`src/rtl/sweep_limit_counter.sv`:
```
// sweep_limit_counter: drives one servo axis through NUM_PASSES forward/reverse
// passes between position 0 and a latched LIMIT at a prescaled step rate.
//   CLK   - system clock, rising edge
//   RST   - synchronous active-high reset
//   SWEEP - level sweep enable; a new sweep needs a low-then-high transition
//   LIMIT - end position, sampled only when a sweep starts
//   MOVE  - servo move enable, high while stepping
//   DIR   - 0 counting up, 1 counting down
//   POS   - current position
//   PASS  - completed passes in the current sweep
//   BUSY  - high while running
//   DONE  - one-cycle pulse when all passes complete
module sweep_limit_counter #(
    parameter int WIDTH      = 12,
    parameter int PRESCALE   = 1,
    parameter int NUM_PASSES = 2,
    localparam int PASS_W    = $clog2(NUM_PASSES + 1)
) (
    input  logic              CLK,
    input  logic              RST,
    input  logic              SWEEP,
    input  logic [WIDTH-1:0]  LIMIT,
    output logic              MOVE,
    output logic              DIR,
    output logic [WIDTH-1:0]  POS,
    output logic [PASS_W-1:0] PASS,
    output logic              BUSY,
    output logic              DONE
);
    localparam int PS_W = PRESCALE > 1 ? $clog2(PRESCALE) : 1;

    typedef enum logic [1:0] {IDLE, RUN, HOLD} state_t;

    state_t            state;
    logic [PS_W-1:0]   presc;
    logic [WIDTH-1:0]  lim_q;
    logic [WIDTH-1:0]  pos_nx;
    logic [PASS_W-1:0] pass_nx;
    logic              tick;
    logic              pass_end;
    logic              last;

    // Pass end is judged on the next position so POS never steps past lim_q
    // or below 0, which also keeps an all-ones limit from wrapping.
    always_comb begin
        pos_nx   = DIR ? POS - WIDTH'(1) : POS + WIDTH'(1);
        pass_nx  = PASS + PASS_W'(1);
        tick     = presc == PS_W'(PRESCALE - 1);
        pass_end = DIR ? pos_nx == '0 : pos_nx == lim_q;
        last     = pass_nx == PASS_W'(NUM_PASSES);
    end

    always_ff @(posedge CLK) begin
        if (RST) begin
            state <= IDLE;
            presc <= '0;
            lim_q <= '0;
            MOVE  <= 1'b0;
            DIR   <= 1'b0;
            POS   <= '0;
            PASS  <= '0;
            BUSY  <= 1'b0;
            DONE  <= 1'b0;
        end else begin
            DONE <= 1'b0;
            unique case (state)
                IDLE: begin
                    if (SWEEP) begin
                        POS   <= '0;
                        PASS  <= '0;
                        DIR   <= 1'b0;
                        presc <= '0;
                        if (LIMIT != '0) begin
                            lim_q <= LIMIT;
                            MOVE  <= 1'b1;
                            BUSY  <= 1'b1;
                            state <= RUN;
                        end else begin
                            DONE  <= 1'b1;
                            state <= HOLD;
                        end
                    end
                end
                RUN: begin
                    if (!SWEEP) begin
                        MOVE  <= 1'b0;
                        BUSY  <= 1'b0;
                        state <= IDLE;
                    end else if (tick) begin
                        presc <= '0;
                        POS   <= pos_nx;
                        if (pass_end) begin
                            PASS <= pass_nx;
                            if (last) begin
                                MOVE  <= 1'b0;
                                BUSY  <= 1'b0;
                                DONE  <= 1'b1;
                                state <= HOLD;
                            end else begin
                                DIR <= ~DIR;
                            end
                        end
                    end else begin
                        presc <= presc + PS_W'(1);
                    end
                end
                HOLD: begin
                    if (!SWEEP) state <= IDLE;
                end
                default: state <= IDLE;
            endcase
        end
    end
endmodule

```
`config.mk`:
```
export PLATFORM = asap7
export DESIGN_NAME = sweep_limit_counter
export DESIGN_NICKNAME = d
export VERILOG_FILES = /design/src/rtl/sweep_limit_counter.sv
export SDC_FILE = /design/constraint.sdc
export NUM_CORES = 1
export LEC_CHECK = 0
export BUFFER_PORTS_ARGS = -buffer_cell BUFx2_ASAP7_75t_R
export CAP_MARGIN = 20
export CORE_MARGIN = 1
export CORE_UTILIZATION = 35
export CORNER = TC
export DETAILED_ROUTE_END_ITERATION = 10
export SYNTH_ARGS = -nofsm -noshare
export SYNTH_HDL_FRONTEND = slang
export SYNTH_SLANG_ARGS = --single-unit
```
`constraint.sdc`:
```
# times in ps, capacitances in fF
create_clock -name CLK -period 1000 [get_ports CLK]
set_clock_uncertainty 5 [all_clocks]
set_input_delay 50 -clock CLK [delete_from_list [all_inputs] [get_ports CLK]]
set_output_delay 50 -clock CLK [all_outputs]
set_load 2 [all_outputs]
```
# Yosys cells after proc, flatten, opt, wreduce, memory -nomap -nowiden
# Index checks and enable logic that the tools add are counted.
[op_classes]
eq_ne = 14
n_reduce_logical = 11
add_sub_neg = 4
mux = 42
bitwise = 1
[ops]
columns = ["op", "count"]
rows = [
  ["2-to-1 mux 12 bit", 4],
  ["one-hot mux 12 bit (2 select lines)", 1],
  ["2-to-1 mux 2 bit", 11],
  ["2-to-1 mux 1 bit", 20],
  ["inequality test 2 bit (second input constant)", 7],
  ["adder 12 x 1 -> 12 bit (second input constant)", 1],
  ["== test 12 bit", 1],
  ["logical NOT 12 bit", 1],
  ["AND reduction 6 bit", 2],
  ["nonzero test 12 bit", 1],
  ["subtractor 12 x 1 -> 12 bit (second input constant)", 1],
  ["AND reduction 5 bit", 2],
  ["inequality test 3 bit (second input constant)", 3],
  ["one-hot mux 1 bit (2 select lines)", 4],
  ["one-hot mux 2 bit (3 select lines)", 1],
  ["AND reduction 3 bit", 2],
  ["== test 2 bit (second input constant)", 2],
  ["one-hot mux 2 bit (2 select lines)", 1],
  ["AND reduction 4 bit", 1],
  ["adder 2 x 1 -> 2 bit (second input constant)", 1],
  ["== test 2 x 1 -> 1 bit (second input constant)", 1],
  ["logical NOT 2 bit", 1],
  ["nonzero test 2 bit", 1],
  ["adder 1 bit (second input constant)", 1],
  ["inverter 1 bit", 1],
]
[totals]
ff_bits = 32
input_bits = 15

# Logic depth before layout (Yosys ltp)
# Gate-level depths: netlist (run 1).
[logic_depth]
word_depth = 8
mapped_depth = 11
mapped_depth_nobuf = 11

# Worst setup path before layout (run 1)
# Ideal clock, no wire load.
[synth_timing]
path_kind = "flip-flop to flip-flop"
start = "reg POS[0]"
end = "reg DIR"
t_required_ps = 977.1
t_arrival_ps = 464.0
period_less_slack_ps = 486.9
path_buffers = 0
stages_incl_launch_ff = 12
path_slack_ps = 513.1
path_cell_list = "DFFHQNx1 -> FAx1 -> INVx1 -> OR5x1 -> AND2x2 -> XNOR2x2 -> NAND2x1 -> OR5x1 -> OR5x1 -> AOI21x1 -> AND4x1 -> OA21x2"
[synth_via]
elab_chain_len = 6
word_cells_on_any_way = 8
classes_between = "add/sub: 2; eq/ne: 2; mux: 2; reduce/logical: 2"
[synth_lines]
columns = ["item", "line", "rtl"]
rows = [
  ["from (decl)", "25", "output logic [WIDTH-1:0] POS,"],
  ["from (signal assigned)", "91", "POS <= pos_nx;"],
  ["adder 12 x 1 -> 12 bit / subtractor 12 x 1 -> 12 bit (equally long branches)", "46", "pos_nx = DIR ? POS - WIDTH'(1) : POS + WIDTH'(1);"],
  ["2-to-1 mux 12 bit *", "46", ""],
  ["== test 12 bit / logical NOT 12 bit (equally long branches)", "49", "pass_end = DIR ? pos_nx == '0 : pos_nx == lim_q;"],
  ["2-to-1 mux 1 bit *", "49", ""],
  ["inequality test 2 bit (no line) *", "-", ""],
  ["AND reduction 6 bit (no line) *", "-", ""],
  ["to (signal assigned)", "100", "DIR <= ~DIR;"],
  ["to (decl)", "24", "output logic DIR,"],
]
# Every way passes the cells marked *; elsewhere a longest branch is shown, timed or not.
# A chain may end at the register's enable or synchronous reset.

# Final worst setup path (run 1)
[layout_timing]
start = "reg DIR"
end = "reg DIR"
[layout_via]
elab_chain_len = 6
word_cells_on_any_way = 12
classes_between = "eq/ne: 2; mux: 7; bitwise: 1; reduce/logical: 2"
[layout_lines]
columns = ["item"]
rows = [
  ["parallel branches: the longest is 6 deep, another holds 2-to-1 mux 12 bit"],
]
# Parallel ways; which one is timed is not known. The select of a mux whose other input is x is not followed.

==> flow_summary.json, run 1 <==
{
  "status": "complete, no violations",
  "rows": 38,
  "drv_slew": 0,
  "seqPwrFrac_pct": 43.2,
  "p_switching_w": 0.0000331,
  "synth_fa_ha_area_share_pct": 0.525,
  "avgSynthCellArea_um2": 0.121,
  "post-cts-setup-buffers": 0,
  "wl_um": 877,
  "cts_tree": "done",
  "synth_area_um2": 38.9,
  "drt_first_pass_iters": 6,
  "synth_xor_area_share_pct": 10.8,
  "maxSlewHeadroom_pct": 43.4,
  "netlist_top_cells_area": "DFFHQNx1 23%, XNOR2x2 7.0%, NAND2x1 6.5%, AND2x2 6.3%, OA211x2 4.8%",
  "critPathTopFamily": "simple AND/OR/NAND/NOR gates",
  "regArea_um2": 9.04,
  "cp-end-kind": "flop",
  "internal_power_w": 0.0000647,
  "multiInputGateArea_um2": 26.8,
  "swShare_pct": 33.9,
  "power.total_w": 0.0000979,
  "antenna_left": 0,
  "criticalPathCategory": "reg -> reg",
  "start_util_pct": 36.2,
  "cts_root_buf": "BUFx2",
  "finalNonFillerCells": 419,
  "worst_pin_slew_ps": 181,
  "seq_area_frac_synth_pct": 23.2,
  "routedWlPerCell_um": 2.09,
  "cts_made_buffers": 5,
  "fillers": 530,
  "vias": 3119,
  "start_kind": "flop",
  "cts_sinks": 31,
  "hold_buffers": 0,
  "setup_viol": 0,
  "dp.cells": 411,
  "drc": 0,
  "ys_ff_latch": 31,
  "drive_above_1_share_pct": 38.8,
  "grt_max_degree": 34,
  "dp_hpwl_um": 673,
  "layout_common_cells": "37 x BUFx2, 31 x DFFHQNx1, 29 x NAND2x1",
  "grt-ovfl-total": 0,
  "grt_pass1_vias": 2673,
  "critPathMaxFanout": 33,
  "diodes": 0,
  "synth_nets": 338,
  "layout_commonest_cell": "BUFx2",
  "worst-endpoint-arrival_ps": 561,
  "finalHoldViolCount": 0,
  "yosysTopAreaCell": "DFFHQNx1",
  "place_ws_ps": 486,
  "die_area_um2": 157,
  "rsz0062_at_grt": "no",
  "slowest_delay_ps": 68,
  "worstHoldPathType": "in -> reg",
  "fin_nets": 358,
  "cts_htree_levels": 2,
  "power.share.clock_pct": 25.6,
  "finalCriticalPeriod_ps": 521,
  "m2Wirelength_um": 374,
  "syn_inst": 322,
  "combPwrFrac_pct": 31.2,
  "port-buffer-count": 32,
  "synth-compound-area-share_pct": 22.8,
  "synth_simple_gate_area_share_pct": 34.9,
  "fmax_ghz": 1.92,
  "core-area_um2": 107,
  "finalCritPeriodShare_pct": 52.1,
  "cp_num_buf_inv": 2,
  "cap_violations": 0,
  "die_h_um": 12.5,
  "p_leak_nw": 38.7,
  "cts-resized-gates": 0,
  "grtUsageTotal_pct": 6.54,
  "power.density_nw_per_um2": 2300,
  "cp_slowest_cell": "DFFHQNx1",
  "drtIter0Drc": 64,
  "gp_congestion": 0.571,
  "cts.reportedPaths.clkPinSlew_ps": 36,
  "grt_pass1_wl_um": 1370,
  "ys_warn_count": 1,
  "synth_comb_area_leader": "simple AND/OR/NAND/NOR gates",
  "synth_top_area_share_pct": 23.2,
  "dr_wl_m3_um": 406,
  "ir_drop_v": 0.000694,
  "clk_latency_ps": 54,
  "syn2layout_area_growth_pct": 9.29,
  "cp.required_ps": 1041,
  "cts_buffer_depth": 2,
  "wl_m4_um": 84,
  "tns_ps": 0,
  "io_pins": 33,
  "cp_cell_sequence": "BUFx3, INVx2, OR4x1, OA21x2, XNOR2x2, NAND2x1, OR5x1, OR5x1, AOI21x1, AND4x1, OA21x2",
  "chipWidth_um": 12.5,
  "synth_cell_types": 36,
  "vias_per_cell": 7.44,
  "timing.final.ws_setup_ps": 479
}
cells by family (layout without fill, tap and decap cells):
family / after synthesis / in the layout
xor gates and xnor gates: 26 / 26
adders and majority gates: 1 / 1
DFF: 31 / 31
buffers and inverters: 48 / 69
and+or+nand+nor: 142 / 142
AOI/OAI and AO/OA: 74 / 74
per-layer routing:
layer | track usage, % | share of wire, % | vias to the layer above
M6 | 0 | 0 | 0
M7 | 0 | 0 | -
M3 | 12.1 | 46 | 208
M1 | - | - | 1198
M4 | 1.86 | 9.6 | 21
M5 | 1.15 | 1.4 | 0
M2 | 16.7 | 43 | 1692
final timing paths:
| path | end | slack [ps] | from | cells past startpoint |
|---|---|---|---|---|
| setup reg to reg | DIR$_SDFFE_PP0P_ | 479 | DIR$_SDFFE_PP0P_ | 11 |
| hold / removal | state[0]$_SDFFE_PP0P_ | 3 | RST | 2 |
| hold reg to reg | PASS[1]$_SDFFE_PP0P_ | 70 | PASS[1]$_SDFFE_PP0P_ | 2 |
| setup / recovery | DIR$_SDFFE_PP0P_ | 479 | DIR$_SDFFE_PP0P_ | 11 |
power groups by stage:
stage / registers, W / logic (W) / clock network, W
2_1_floorplan: 0.0000431 / 0.0000271 / 0
3_3_place_gp: 0.0000440 / 0.0000304 / 0
3_5_place_dp: 0.0000440 / 0.0000303 / 0
4_1_cts: 0.0000423 / 0.0000305 / 0.0000252
5_1_grt: 0.0000425 / 0.0000319 / 0.0000262
6_report: 0.0000423 / 0.0000305 / 0.0000250
per-stage QoR:
step / area, µm² / hold WS (ps) / util [%]
2_1_floorplan: 38.9 / 39.7 / -
3_3_place_gp: 41.8 / 64.2 / 38.9
3_5_place_dp: 41.8 / 64.6 / 38.9
4_1_cts: 42.5 / 1.36 / 39.6
5_1_grt: 42.5 / 1.88 / 39.6
6_report: 42.5 / 2.79 / 39.6
cell type report:
class	instances	share of cell area (%)
Clock buffer	6	1.34
Clock inverter	2	0.411
Inverter	28	3.02
Multi-Input combinational cell	243	63.1
Sequential cell	31	21.3
Tap cell	76	5.21
Timing Repair Buffer	33	5.69
sequential cells by signal, summed over array words and instances, names as in the netlist:
register and count:
POS 12, BUSY 1, DIR 1, PASS 2, DONE 1, state 2
lim_q 12
synthesized netlist by cell type:
| master | instances |
|---|---|
| DFFHQNx1 | 31 |
| NAND2x1 | 29 |
| AND2x2 | 28 |
| INVx1 | 24 |
| XNOR2x2 | 17 |
| AO21x1 | 16 |
| OA211x2 | 16 |
| AND4x1 | 14 |
| AND3x1 | 13 |
| BUFx2 | 13 |
| OA21x2 | 13 |
| OR5x1 | 13 |
| NOR2x1 | 12 |
| OR3x1 | 12 |
| AOI21x1 | 9 |
| OR4x1 | 9 |
| XOR2x2 | 8 |
| OAI22x1 | 7 |
| AND5x1 | 5 |
| INVx2 | 4 |
| NAND3x1 | 4 |
| AOI211x1 | 3 |
| BUFx3 | 3 |
| BUFx6f | 3 |
| OR2x2 | 3 |
| AO221x1 | 2 |
| AOI221x1 | 2 |
| AO31x2 | 1 |
| AO32x1 | 1 |
| AOI22x1 | 1 |
| BUFx4f | 1 |
| FAx1 | 1 |
| OA31x2 | 1 |
| OA33x2 | 1 |
| OAI21x1 | 1 |
| XNOR2x1 | 1 |
No activity file was read; power rests on OpenSTA's default activity.
==> inputs of run 2 (changes only) <==
==> constraint.sdc (replaced) <==
# times in ps, capacitances in fF
create_clock -name CLK -period 433 [get_ports CLK]
set_clock_uncertainty 5 [all_clocks]
set_input_delay 21.65 -clock CLK [delete_from_list [all_inputs] [get_ports CLK]]
set_output_delay 21.65 -clock CLK [all_outputs]
set_load 2 [all_outputs]
==> run 2 against run 1 <==
Non-clock buffer count up 62. Largest power group unchanged. Worst setup slack worse by 490 ps. Fmax is 17% higher. Sequential share of layout area is 2.5 points lower. Critical path type unchanged. Via count is 6.6% higher. Critical path depth stayed put. Sequential power increased by 130%. The flow now finishes with violations (negative setup slack). Worst hold slack better by 2.9 ps.
==> flow_summary.json, run 2 (synthesis results as in run 1) <==
{
  "cts_root_buf": "BUFx2",
  "drive_above_1_share_pct": 48.4,
  "cp_num_buf_inv": 1,
  "dp.cells": 450,
  "wl_um": 954,
  "worst-endpoint-arrival_ps": 484,
  "vias_per_cell": 6.91,
  "start_util_pct": 36.2,
  "cp.required_ps": 473,
  "syn2layout_area_growth_pct": 24.1,
  "critPathMaxFanout": 5,
  "reg_top3": "POS x12, lim_q x12",
  "cts_sinks": 31,
  "worstHoldPathType": "in -> reg",
  "diodes": 0,
  "violations": "negative setup slack",
  "holdPathEnd": "state[1]$_SDFFE_PP0P_",
  "vias": 3326,
  "tns_ps": -30.0,
  "grt_pass1_wl_um": 1520,
  "finalCritPeriodShare_pct": 103,
  "maxSlewHeadroom_pct": 46.1,
  "wl_m4_um": 73,
  "grt_max_degree": 30,
  "die_h_um": 12.5,
  "antenna_left": 0,
  "layout_common_cells": "53 x BUFx2, 45 x BUFx3, 30 x DFFHQNx1",
  "status": "finished with violations",
  "start_kind": "flop",
  "rrSetupSlack_ps": -11,
  "cp_slowest_cell": "DFFHQNx2",
  "routedWlPerCell_um": 1.98,
  "cp_cell_sequence": "FAx1, INVx1, OA31x2, AO21x1, AND4x1, OR4x1, OR5x1, OR5x1, AOI21x1, AND4x1, OA21x2",
  "cap_violations": 0,
  "rows": 38,
  "timing.final.ws_setup_ps": -11.3,
  "grt_pass1_vias": 3135,
  "core-area_um2": 107,
  "port-buffer-count": 32,
  "gp_congestion": 0.621,
  "cts.reportedPaths.clkPinSlew_ps": 34,
  "top_layer": "M5",
  "dp_hpwl_um": 741,
  "reg2regPathDepth": 11,
  "p_leak_nw": 49.7,
  "clk_latency_ps": 53,
  "fmax_ghz": 2.25,
  "hp-start": "RST",
  "grt-ovfl-total": 0,
  "ir_drop_v": 0.00160,
  "place_ws_ps": -10.9,
  "io_pins": 33,
  "drtIter0Drc": 96,
  "drv_slew": 0,
  "cp-end-kind": "flop",
  "r2r_start": "DIR$_SDFFE_PP0P_",
  "critPathTopFamily": "simple AND/OR/NAND/NOR gates",
  "r2r_end": "DIR$_SDFFE_PP0P_",
  "m2Wirelength_um": 409,
  "cts_tree": "done",
  "fin_nets": 420,
  "drt_first_pass_iters": 4,
  "cts_htree_levels": 2,
  "die_area_um2": 157,
  "fin_util_pct": 44.9,
  "rsz0062_at_grt": "yes",
  "slowest_delay_ps": 72,
  "cts_buffer_depth": 2,
  "layout_commonest_cell": "BUFx2",
  "finalHoldViolCount": 0,
  "dr_wl_m3_um": 461,
  "cts_made_buffers": 5,
  "worst_pin_slew_ps": 172,
  "chipWidth_um": 12.5,
  "drc": 0,
  "hold_depth": 4,
  "finalCriticalPeriod_ps": 444,
  "grtUsageTotal_pct": 7.26,
  "setup_viol": 4,
  "power.density_nw_per_um2": 5360,
  "finalNonFillerCells": 481,
  "criticalPathCategory": "reg -> reg"
}
==> run 2: routing by layer <==
metal	GRT usage, %	vias up
M1	-	1322
M2	17.6	1826
M3	14.6	162
M4	1.81	16
M5	1.07	0
M6	0	0
M7	0	-
==> run 2: worst register-to-register path, stage by stage, from the launching register on <==
cell and delay (ps):
DFFHQNx2 72, FAx1 32, INVx1 29, OA31x2 31, AO21x1 28, AND4x1 19, OR4x1 40, OR5x1 48
OR5x1 48, AOI21x1 28, AND4x1 35, OA21x2 22
==> run 2: cell type report <==
type	count	area, µm²
Tap cell	76	2.22
Fill cell	575	59.2
Multi-Input combinational cell	243	26.9
Inverter	28	1.28
Timing Repair Buffer	95	7.77
Sequential cell	31	9.05
Clock buffer	8	1.08
==> run 2: timing repair <==
action,in CTS,in global routing
hold buffers,15,0
setup endpoints to repair,6,6
resized for setup,4,0
setup buffers,6,2
pin swaps,4,10
hold endpoints to repair,15,0
==> run 2: stage by stage <==
step / power, W / cell area, µm² / hold slack (ps)
4_1_cts: 0.000259 / 48.1 / 4.40
2_1_floorplan: 0.000162 / 38.9 / 11.4
3_5_place_dp: 0.000178 / 45.3 / 36.4
5_1_grt: 0.000266 / 48.3 / 6.15
3_3_place_gp: 0.000178 / 45.3 / 36.3
6_report: 0.000259 / 48.3 / 5.72
==> run 2: power by group <==
group	leakage, nW	switching, W	internal (W)	total [W]
sequential	6.96	0.00000477	0.0000913	0.0000961
combinational	41.3	0.0000404	0.0000433	0.0000837
clock	1.43	0.0000327	0.0000465	0.0000791
total	49.7	0.0000778	0.000181	0.000259
==> run 2: worst max-delay path by stage <==
stage                         from                   end  slack [ps]  cells after the start
3_5_place_dp      DIR$_SDFFE_PP0P_  PASS[0]$_SDFFE_PP0P_         -11                     12
2_1_floorplan     DIR$_SDFFE_PP0P_      DIR$_SDFFE_PP0P_         -33                     11
6_report          DIR$_SDFFE_PP0P_      DIR$_SDFFE_PP0P_         -11                     11
3_3_place_gp      DIR$_SDFFE_PP0P_       DONE$_SDFF_PP0_         -10                     13
5_1_grt        POS[1]$_SDFFE_PP0P_      DIR$_SDFFE_PP0P_         -20                     11
4_1_cts           DIR$_SDFFE_PP0P_      DIR$_SDFFE_PP0P_         -10                     11
==> inputs of run 3 (changes only) <==
--- a/config.mk
+++ b/config.mk
@@ -5,12 +5,14 @@
 export SDC_FILE = /design/constraint.sdc
 export NUM_CORES = 1
 export LEC_CHECK = 0
+export ABC_AREA = 1
 export BUFFER_PORTS_ARGS = -buffer_cell BUFx2_ASAP7_75t_R
 export CAP_MARGIN = 20
 export CORE_MARGIN = 1
-export CORE_UTILIZATION = 35
+export CORE_UTILIZATION = 46
 export CORNER = TC
 export DETAILED_ROUTE_END_ITERATION = 10
+export PLACE_DENSITY = 0.69
 export SYNTH_ARGS = -nofsm -noshare
 export SYNTH_HDL_FRONTEND = slang
 export SYNTH_SLANG_ARGS = --single-unit
==> run 3 against run 2 <==
The run now ends clean. Synthesized cell count up 16%. Flip-flop and latch count unchanged. Non-clock buffer count down 9. Sequential power up 0.9%. Register-to-register slack better by 16 ps. Count of clock-buffer cells in the layout unchanged. Global-route usage up 1.0 points. Die area down 12%. Utilization up 13 points. Critical endpoint is now BUSY$_SDFFE_PP0P_. Largest cell class unchanged.
==> flow_summary.json, run 3 <==
{
  "fin_nets": 467,
  "cp-end-kind": "flop",
  "layout_common_cells": "59 x INVx1, 52 x BUFx2, 39 x NAND2x1",
  "gp_congestion": 0.562,
  "synth_cell_types": 33,
  "power.share.clock_pct": 30.4,
  "critPathLaunch": "DIR$_SDFFE_PP0P_",
  "drv_slew": 0,
  "setup_viol": 0,
  "rsz0062_at_grt": "yes",
  "synth_nets": 388,
  "core-area_um2": 91.9,
  "cts_root_buf": "BUFx2",
  "whs_ps": 2.96,
  "drt_first_pass_iters": 6,
  "ir_drop_v": 0.00162,
  "fmax_ghz": 2.33,
  "port-buffer-count": 32,
  "criticalPathCategory": "reg -> reg",
  "worst-endpoint-arrival_ps": 461,
  "synth_area_um2": 43.9,
  "grt_pass1_vias": 3177,
  "power.density_nw_per_um2": 4670,
  "critPathMaxFanout": 7,
  "start_util_pct": 47.8,
  "cts_tree": "done",
  "fin_util_pct": 57.4,
  "cts_htree_levels": 2,
  "die_h_um": 11.8,
  "reg2regPathDepth": 14,
  "r2r_end": "BUSY$_SDFFE_PP0P_",
  "syn_inst": 372,
  "clk_latency_ps": 52,
  "internal_power_w": 0.000167,
  "seqPwrFrac_pct": 39.4,
  "grt_pass1_wl_um": 1470,
  "worstHoldPathType": "in -> reg",
  "cp.required_ps": 466,
  "vias": 3314,
  "maxSlewHeadroom_pct": 42.0,
  "drc": 0,
  "crit_end": "BUSY$_SDFFE_PP0P_",
  "grt_max_degree": 28,
  "synth_top_area_share_pct": 20.6,
  "status": "complete, no violations",
  "avgSynthCellArea_um2": 0.118,
  "p_switching_w": 0.0000798,
  "cts_buffer_depth": 2,
  "ys_ff_latch": 31,
  "finalCritPeriodShare_pct": 98.9,
  "combPwrFrac_pct": 30.3,
  "routedWlPerCell_um": 1.75,
  "finalCriticalPeriod_ps": 428,
  "synthArstFlopShare_pct": 0,
  "worst_pin_slew_ps": 186,
  "diodes": 0,
  "dp.cells": 493,
  "cts_sinks": 31,
  "vias_per_cell": 6.35,
  "drtIter0Drc": 31,
  "finalNonFillerCells": 522,
  "drive_above_1_share_pct": 41.2,
  "dp_hpwl_um": 738,
  "cap_violations": 0,
  "cts.reportedPaths.clkPinSlew_ps": 33,
  "netlist_top_cells_area": "DFFHQNx1 21%, AOI21x1 10%, NAND2x1 8.2%, OAI21x1 6.6%, INVx1 5.9%",
  "chipWidth_um": 11.8,
  "start_kind": "flop",
  "layout_commonest_cell": "INVx1",
  "tns_ps": 0,
  "antenna_left": 0,
  "grtUsageTotal_pct": 8.30,
  "reg_top3": "POS x12, lim_q x12",
  "die_area_um2": 139,
  "rrSetupSlack_ps": 5,
  "seq_area_frac_synth_pct": 20.6,
  "swShare_pct": 32.4,
  "rows": 35,
  "synth.most_common_cell": "INVx1",
  "yosys_most_used_dff": "DFFHQNx1",
  "io_pins": 33,
  "yosysTopAreaCell": "DFFHQNx1",
  "ys_warn_count": 1,
  "p_leak_nw": 52.1,
  "wl_um": 915,
  "r2r_start": "DIR$_SDFFE_PP0P_",
  "finalHoldViolCount": 0,
  "cts_made_buffers": 5,
  "power.total_w": 0.000246,
  "synthTopCellsByCount": "59 x INVx1, 41 x NAND2x1, 38 x AOI21x1",
  "grt-ovfl-total": 0,
  "syn2layout_area_growth_pct": 20.2
}
## run 3: cell count changes in the layout (fill, tap and decap cells not counted), moves of 10 or more
cell and change:
XNOR2x2 -12, AND2x2 -13, AO21x1 -13, AND4x1 -14, OR3x1 -10, NAND2x1 +10
OR5x1 -13, NOR2x1 +13, INVx1 +35, BUFx3 -11, OAI21x1 +24, AOI21x1 +29
NAND2x2 +12, NAND3x1 +11
## run 3: stage by stage
step	instance area, µm²	setup slack, ps
4_1_cts	52.0	1.56
3_5_place_dp	49.8	5.31
3_3_place_gp	49.8	8.55
2_1_floorplan	43.9	-4.14
6_report	52.8	4.59
5_1_grt	52.8	-8.37
## run 3: area by class of cell
cell class,count,area (µm²)
Clock buffer,8,1.04
Multi-Input combinational cell,260,30.5
Tap cell,70,2.04
Inverter,67,3.06
Fill cell,506,39.1
Sequential cell,31,9.05
Timing Repair Buffer,86,7.10
## run 3: worst max-delay path, cell delays in order (launching register included)
cell	delay, ps
DFFHQNx2	81
BUFx6f	31
XOR2x2	44
NAND2x2	17
OAI21x1	27
NOR2x2	25
NAND3x1	34
NAND2x2	16
XOR2x2	36
NAND3x1	12
OAI21x1	23
AOI21x1	21
INVx2	17
NAND2x1	11
AOI21x1	12
## run 3: power groups by stage
| stage | clock network [W] | logic, W | registers [W] |
|---|---|---|---|
| 2_1_floorplan | 0 | 0.0000585 | 0.0000997 |
| 6_report | 0.0000749 | 0.0000746 | 0.0000970 |
| 5_1_grt | 0.0000781 | 0.0000781 | 0.0000974 |
| 3_5_place_dp | 0 | 0.0000708 | 0.000100 |
| 3_3_place_gp | 0 | 0.0000702 | 0.000100 |
| 4_1_cts | 0.0000754 | 0.0000732 | 0.0000968 |
## run 3: how the worst min path moves through the flow
stage / from / endpoint / slack, ps / depth (start not counted)
finish: RST / PASS[0]$_SDFFE_PP0P_ / 3 / 4
global placement: RST / state[1]$_SDFFE_PP0P_ / 39 / 2
floorplan: RST / DIR$_SDFFE_PP0P_ / 11 / 1
CTS: RST / PASS[0]$_SDFFE_PP0P_ / 2 / 4
global route: RST / PASS[0]$_SDFFE_PP0P_ / 0.2 / 4
detailed placement: RST / state[1]$_SDFFE_PP0P_ / 39 / 2
## run 3: cell families (layout without fill, tap and decap cells)
group,after synthesis,after routing,synth area share (%)
buffers and inverters,81,161,10.4
flip-flops,31,31,20.6
adder cells (fa/ha/maj),1,1,0.465
XOR/XNOR,22,22,8.14
AO/OA/AOI/OAI,106,106,27.5
AND/OR/NAND/NOR,131,131,32.9
## run 3: per-layer routing
layer,wire [µm],track usage [%],vias up,part of all wire [%]
M1,-,-,1360,-
M2,369,19.5,1800,40
M3,449,17.1,141,49
M4,85,2.34,13,9.3
M5,10,1.21,0,1.1
M6,0,0,0,0
M7,0,0,-,0
## run 3: timing repair
item / CTS / global route
hold buffers: 15 / 0
endpoints found under the hold margin: 16 / 0
setup buffers: 0 / 5
setup endpoints to repair: 0 / 7
resized for setup: 0 / 10
